## config.mk

```make
export PLATFORM = asap7
export DESIGN_NAME = image_dma
export DESIGN_NICKNAME = d
export VERILOG_FILES = /design/src/rtl/image_dma_pkg.sv /design/src/rtl/image_dma_ctr.sv /design/src/rtl/image_dma.sv
export SDC_FILE = /design/constraint.sdc
export NUM_CORES = 1
export LEC_CHECK = 0
export BUFFER_PORTS_ARGS = -buffer_cell BUFx2_ASAP7_75t_R
export CAP_MARGIN = 10
export CORE_ASPECT_RATIO = 2
export CORE_MARGIN = 0.75
export CORE_UTILIZATION = 62
export CORNER = TC
export CTS_BUF_LIST = BUFx8_ASAP7_75t_R
export CTS_CLUSTER_SIZE = 8
export DETAILED_ROUTE_END_ITERATION = 6
export PLACE_DENSITY = 0.93
export SETUP_SLACK_MARGIN = 10.0
export SYNTH_ARGS = -nofsm -noshare
export SYNTH_HDL_FRONTEND = slang
export SYNTH_SLANG_ARGS = --single-unit
export TNS_END_PERCENT = 50
```

## constraint.sdc

```tcl
# times in ps, capacitances in fF
create_clock -name clk -period 1165 [get_ports clk]
set_input_delay 116.5 -clock clk [delete_from_list [all_inputs] [get_ports clk]]
set_output_delay 116.5 -clock clk [all_outputs]
set_load 0.5 [all_outputs]
```

## src/rtl/image_dma_pkg.sv

```systemverilog
// -----------------------------------------------------------------------------
// image_dma_pkg
// Shared types for the image block-copy engine.
//   ADDR_W / DATA_W : word-address and data width of the two-bank image memory
//   addr_t / data_t : address and data word types
//   dma_state_t     : transfer FSM states
//   is_access()     : true for states that drive a memory strobe
// -----------------------------------------------------------------------------
package image_dma_pkg;

  localparam int ADDR_W = 15;  // 2 banks x 16K words, addr[14] selects the bank
  localparam int DATA_W = 16;

  typedef logic [ADDR_W-1:0] addr_t;
  typedef logic [DATA_W-1:0] data_t;

  typedef enum logic [2:0] {
    IDLE,
    RD,
    WT,
    WR,
    DONE
  } dma_state_t;

  function automatic logic is_access(dma_state_t s);
    return (s == RD) || (s == WR);
  endfunction

endpackage

```

## src/rtl/image_dma_ctr.sv

```systemverilog
// -----------------------------------------------------------------------------
// image_dma_ctr
// Loadable up-counter that wraps modulo 2^W. Used for the source address,
// destination address and completed-word count of the copy engine.
//   clk, rst_n  : clock, asynchronous active-low reset
//   load_i      : load load_val_i (has priority over inc_i)
//   load_val_i  : value loaded on load_i
//   inc_i       : increment by one, wrapping at 2^W
//   count_o     : current count
//   next_o      : value the count takes on the next clock edge
// -----------------------------------------------------------------------------
module image_dma_ctr #(
  parameter int W = 15
) (
  input  logic         clk,
  input  logic         rst_n,
  input  logic         load_i,
  input  logic [W-1:0] load_val_i,
  input  logic         inc_i,
  output logic [W-1:0] count_o,
  output logic [W-1:0] next_o
);

  logic [W-1:0] count_q, count_d;

  // NOTE: give every always_comb output a default first so no path leaves it
  // unassigned; an unassigned path would infer a latch.
  always_comb begin
    count_d = count_q;
    if (load_i) begin
      count_d = load_val_i;
    end else if (inc_i) begin
      count_d = count_q + 1'b1;
    end
  end

  // NOTE: state is updated with non-blocking assignments so every flop samples
  // the values from before the edge, independent of block ordering.
  always_ff @(posedge clk or negedge rst_n) begin
    if (!rst_n) begin
      count_q <= '0;
    end else begin
      count_q <= count_d;
    end
  end

  assign count_o = count_q;
  assign next_o  = count_d;

endmodule

```

## src/rtl/image_dma.sv

```systemverilog
// -----------------------------------------------------------------------------
// image_dma
// Block-copy engine for the 32K x 16 two-bank image memory. Copies `length`
// words from src_addr to dst_addr as RD -> WT -> WR per word; addresses wrap
// modulo 2^ADDR_W, so copies may cross banks freely.
// Optional feature macro: IMAGE_DMA_FILL_EN -- when defined, a start with
// fill_mode=1 writes fill_value to every destination word, one word per cycle,
// with no reads. Without the macro fill_mode/fill_value are ignored.
// Ports:
//   clk, rst_n            clock, asynchronous active-low reset
//   start                 1-cycle request, sampled only in IDLE
//   src_addr, dst_addr    first source / destination word address (latched)
//   length                words to move (latched), 0 = no transfer
//   abort                 stop in any non-IDLE state, no done pulse
//   fill_mode, fill_value fill request and fill word (latched)
//   mem_enable, mem_write_enable, mem_read_enable, mem_address,
//   mem_input_data        registered memory request outputs
//   mem_output_data       memory read data, valid MEM_RD_LAT cycles after RD
//   busy                  transfer in progress (RD/WT/WR)
//   done                  1-cycle completion pulse
//   words_done            writes completed in the current/last transfer
// MEM_RD_LAT (1..3) is the read latency; WT lasts MEM_RD_LAT cycles so one
// word takes 2+MEM_RD_LAT cycles. ADDR_W/DATA_W are fixed in image_dma_pkg.
// -----------------------------------------------------------------------------
module image_dma
  import image_dma_pkg::*;
#(
  parameter int MEM_RD_LAT = 1
) (
  input  logic  clk,
  input  logic  rst_n,
  input  logic  start,
  input  addr_t src_addr,
  input  addr_t dst_addr,
  input  addr_t length,
  input  logic  abort,
  input  logic  fill_mode,
  input  data_t fill_value,
  output logic  mem_enable,
  output logic  mem_write_enable,
  output logic  mem_read_enable,
  output addr_t mem_address,
  output data_t mem_input_data,
  input  data_t mem_output_data,
  output logic  busy,
  output logic  done,
  output addr_t words_done
);

  localparam logic [1:0] WT_LAST = 2'(MEM_RD_LAT - 1);

  dma_state_t state_q, state_d;
  logic [1:0] wt_cnt_q, wt_cnt_d;
  addr_t      len_q;
  data_t      data_q, data_d, wr_data_d;
  addr_t      src_q, src_d, dst_q, dst_d, words_q, words_d;
  addr_t      mem_addr_d;
  logic       accept, in_wr, fill_en_d;

  logic  mem_en_q, mem_we_q, mem_re_q, busy_q, done_q;
  addr_t mem_addr_q;
  data_t mem_wdata_q;

  assign accept = (state_q == IDLE) && start;
  assign in_wr  = (state_q == WR);

`ifdef IMAGE_DMA_FILL_EN
  logic  fill_mode_q;
  data_t fill_val_q;

  always_ff @(posedge clk or negedge rst_n) begin
    if (!rst_n) begin
      fill_mode_q <= 1'b0;
      fill_val_q  <= '0;
    end else if (accept) begin
      fill_mode_q <= fill_mode;
      fill_val_q  <= fill_value;
    end
  end

  // Use the incoming operands on the accept edge so the first fill write is
  // issued straight out of IDLE.
  assign fill_en_d = accept ? fill_mode : fill_mode_q;
  assign wr_data_d = fill_en_d ? (accept ? fill_value : fill_val_q) : data_d;
`else
  logic unused_fill;
  assign unused_fill = ^{fill_mode, fill_value};
  assign fill_en_d   = 1'b0;
  assign wr_data_d   = data_d;
`endif

  // Addresses advance once per issued write, including a write whose cycle
  // coincides with abort, so words_done counts every write the memory saw.
  image_dma_ctr #(.W(ADDR_W)) u_src_ctr (
    .clk, .rst_n, .load_i(accept), .load_val_i(src_addr), .inc_i(in_wr),
    .count_o(src_q), .next_o(src_d)
  );

  image_dma_ctr #(.W(ADDR_W)) u_dst_ctr (
    .clk, .rst_n, .load_i(accept), .load_val_i(dst_addr), .inc_i(in_wr),
    .count_o(dst_q), .next_o(dst_d)
  );

  image_dma_ctr #(.W(ADDR_W)) u_words_ctr (
    .clk, .rst_n, .load_i(accept), .load_val_i('0), .inc_i(in_wr),
    .count_o(words_q), .next_o(words_d)
  );

  // Only the next-value side of the address counters feeds the address register.
  logic unused_ctr;
  assign unused_ctr = ^{src_q, dst_q};

  always_comb begin
    state_d  = state_q;
    wt_cnt_d = wt_cnt_q;
    data_d   = data_q;
    case (state_q)
      IDLE: if (start) state_d = (length == '0) ? DONE : (fill_en_d ? WR : RD);
      RD: begin
        wt_cnt_d = '0;
        state_d  = WT;
      end
      WT: begin
        if (wt_cnt_q == WT_LAST) begin
          data_d  = mem_output_data;
          state_d = WR;
        end else begin
          wt_cnt_d = wt_cnt_q + 2'd1;
        end
      end
      WR:      state_d = (words_d == len_q) ? DONE : (fill_en_d ? WR : RD);
      DONE:    state_d = IDLE;
      default: state_d = IDLE;
    endcase
    // start wins over abort in IDLE because abort is only honoured elsewhere.
    if (abort && (state_q != IDLE)) state_d = IDLE;
  end

  // Outputs are registered from the next state, so they line up with the
  // state they belong to without a combinational path to the memory.
  always_comb begin
    mem_addr_d = '0;
    if (state_d == RD)      mem_addr_d = src_d;
    else if (state_d == WR) mem_addr_d = dst_d;
  end

  always_ff @(posedge clk or negedge rst_n) begin
    if (!rst_n) begin
      state_q     <= IDLE;
      wt_cnt_q    <= '0;
      len_q       <= '0;
      data_q      <= '0;
      mem_en_q    <= 1'b0;
      mem_we_q    <= 1'b0;
      mem_re_q    <= 1'b0;
      mem_addr_q  <= '0;
      mem_wdata_q <= '0;
      busy_q      <= 1'b0;
      done_q      <= 1'b0;
    end else begin
      state_q     <= state_d;
      wt_cnt_q    <= wt_cnt_d;
      data_q      <= data_d;
      if (accept) len_q <= length;
      mem_en_q    <= is_access(state_d);
      mem_we_q    <= (state_d == WR);
      mem_re_q    <= (state_d == RD);
      mem_addr_q  <= mem_addr_d;
      mem_wdata_q <= (state_d == WR) ? wr_data_d : '0;
      busy_q      <= state_d inside {RD, WT, WR};
      done_q      <= (state_d == DONE);
    end
  end

  assign mem_enable       = mem_en_q;
  assign mem_write_enable = mem_we_q;
  assign mem_read_enable  = mem_re_q;
  assign mem_address      = mem_addr_q;
  assign mem_input_data   = mem_wdata_q;
  assign busy             = busy_q;
  assign done             = done_q;
  assign words_done       = words_q;

endmodule

```

==> results.tsv <==
metric	value	unit
grt-ovfl-total	0	
comb_power_share	0.382	
clk_latency	63	ps
ff_latch_area	43.59	µm²
drc	0	
fill_cells	600	
ant_nets	0	
p_int	327.6	µW
rows	59	
core-area	129.0	µm²
fin_ws	610.3	ps
ys_warn_count	1	
dp.cells	846	
ff2ff_path_depth	10	
clockPowerShare	0.217	
worstSetupStartpoint	done	
max_stage_delay	89	ps
power.density	4976	nW/µm²
start_util	0.6333	
holdPathEnd	data_q[0]	
cts_sinks	115	
hold_viol	0	
clk_path_buf_depth	2	
m3WireLength	943	µm
vdd_drop_max	1.479	mV
hold_buffers	0	
start_kind	flop	
crit_buf_inv	2	
finalSetupViolations	0	
hpwl	1160	µm
cp.arrival	609	ps
path_common_cell	OR5x1	
required	1219	ps
total_power	503.4	µW
vias	5727	
gp_congestion	0.5718	
die_h	17.74	µm
yosysTopAreaCell	DFFASRHQNx1	
leakage	67.57	nW
root_buffer	BUFx8	
wl_m2	441	µm
fin_crit	554.7	ps
cts_setup_buffers	0	
synth_common_cells	DFFASRHQNx1 (115), INVx1 (61), AO21x1 (50)	
cts_tree	done	
num_antenna_cells	0	
first_pass_iters	4	
p_switching	175.7	µW
rsz0062_at_grt	false	
cts_buffers	17	
drive_gt1_frac	0.3618	
dr.first_iter.drc_count	125	
p_sw_frac	0.3491	
syn_inst	523	
async_reset_ff_frac	1.000	
port_buffers	115	
yosysSeqAreaShare	0.5335	
power_frac_seq	0.402	
synth.avg_cell_area	0.1563	µm²
multiInputGateArea	32.91	µm²
syn_area	81.72	µm²
fmax	1803	MHz
grt_max_degree	73	
worstHoldStart	data_q[0]	
r2r_end	mem_address[14]	
worstMarginPinSlew	218.8	ps
max_slew_margin	0.3163	
first_global_vias	5621	
fp.dieW	9.618	µm
ys_ff_latch	115	
cts_resized	0	
ys.flop_type	DFFASRHQNx1	
die_area	170.6	µm²
wl	1616	µm
nNetsFinal	829	
dp_slack	601.3	ps
synth_top_area_share	0.5335	
finalSetupTns	0	ps
maxSlewViolCount	0	
max-cap-violations	0	
fin_skew	5.439	ps
worstPathCellList	INVx2 -> OR4x1 -> BUFx3 -> OAI21x1 -> AOI21x1 -> XNOR2x2 -> OR5x1 -> OR5x1 -> AO21x2 -> AO22x2	
vias_per_cell	6.523	
hold_path_class	flop to flop	
track_usage	0.1211	
outcome	complete, no violations	
crit_family	simple AND/OR/NAND/NOR gates	
critPathMaxFanout	41	
area_growth	23.78	%
io-pin-count	133	
cp-end-kind	flop	
clk_pin_slew	16	ps
grt_pass1_wl	2600	µm
fin_cells	878	
period_share	0.4762	
dr_wl_m4	163	µm
wl_per_cell	1.841	µm
synth_area_leaders	DFFASRHQNx1 (53%), AO21x1 (5.4%), AND2x2 (4.1%)	
yosysMostFrequentCell	DFFASRHQNx1	
worstSetupPathType	flop to flop	
synthDistinctLibCells	31	
htreeDepth	4	
slowest_stage	DFFASRHQNx1	
hold_path_depth	2	
reg2reg_slack	610	ps
timing.rr.start	done	
[how the worst max path moves through the flow]
stage,to,slack (ps),cells past startpoint
floorplan,mem_address[11],704,11
global placement,mem_address[14],604,10
detailed placement,mem_address[3],601,10
CTS,mem_address[14],609,9
global route,mem_address[14],594,10
finish,mem_address[14],610,10
[layer usage]
metal | vias to the layer above | track usage | part of all wire
M1 | 2077 | - | -
M2 | 3096 | 0.2275 | 0.27
M3 | 451 | 0.2820 | 0.58
M4 | 103 | 0.03508 | 0.10
M5 | 0 | 0.04207 | 0.041
M6 | 0 | 0 | 0
M7 | - | 0 | 0
[per-stage QoR]
step / hold slack (ps) / utilization / instance area, µm²
after detailed placement: 67.18 / 0.7475 / 96.45
after CTS: 66.81 / 0.7840 / 101.2
after global routing: 68.17 / 0.7840 / 101.2
after floorplan: 65.65 / - / 86.71
final: 66.76 / 0.7840 / 101.2
after global placement: 66.40 / 0.7475 / 96.45
[layout by cell type, fill, tap and decap left out, types with 11 or more instances in the layout]
| cell | count |
|---|---|
| INVx1 | 62 |
| AO21x1 | 50 |
| XNOR2x2 | 11 |
| OR4x1 | 16 |
| DFFASRHQNx1 | 115 |
| XOR2x2 | 20 |
| AND2x2 | 38 |
| TIEHIx1 | 115 |
| BUFx8 | 17 |
| AND3x1 | 22 |
| OA21x2 | 26 |
| NOR2x1 | 14 |
| BUFx2 | 114 |
| OAI21x1 | 19 |
| OR3x1 | 19 |
| NAND2x1 | 31 |
[layout make-up]
cell class,instances,area share
Sequential cell,115,0.4310
Multi-Input combinational cell,317,0.3253
Timing Repair Buffer,119,0.08648
Tie cell,115,0.04973
Tap cell,118,0.03402
Clock buffer,17,0.02940
Inverter,62,0.02695
Clock inverter,15,0.01715
[flip-flops by register name (all words and copies together) (netlist names), 2 cells and up]
name,cells
len_q,15
u_words_ctr.count_o,15
wt_cnt_q,2
mem_input_data,16
data_q,16
u_src_ctr.count_o,15
u_dst_ctr.count_o,15
mem_address,15
[worst register-to-register path: stages, from the launching register on]
cell and delay, ps:
DFFASRHQNx1 89, INVx2 41, OR4x1 58, BUFx3 72, OAI21x1 39, AOI21x1 22, XNOR2x2 39, OR5x1 49
OR5x1 50, AO21x2 52, AO22x2 38
[logic make-up after synthesis]
kind of cell              after synthesis  synth area share
AOI/OAI and AO/OA                     125            0.1620
DFF                                   115            0.5335
other                                   1         0.0005352
xor gates and xnor gates               32           0.06298
buffers and inverters                  90           0.06334
and+or+nand+nor                       160            0.1777
[power by group through the flow]
stage | sequential (mW) | clock [mW] | combinational (mW)
3_3_place_gp | 0.202 | 0 | 0.186
5_1_grt | 0.205 | 0.114 | 0.200
2_1_floorplan | 0.197 | 0 | 0.163
3_5_place_dp | 0.204 | 0 | 0.189
6_report | 0.202 | 0.109 | 0.192
4_1_cts | 0.202 | 0.109 | 0.191
Power figures use the tool's default switching activity.
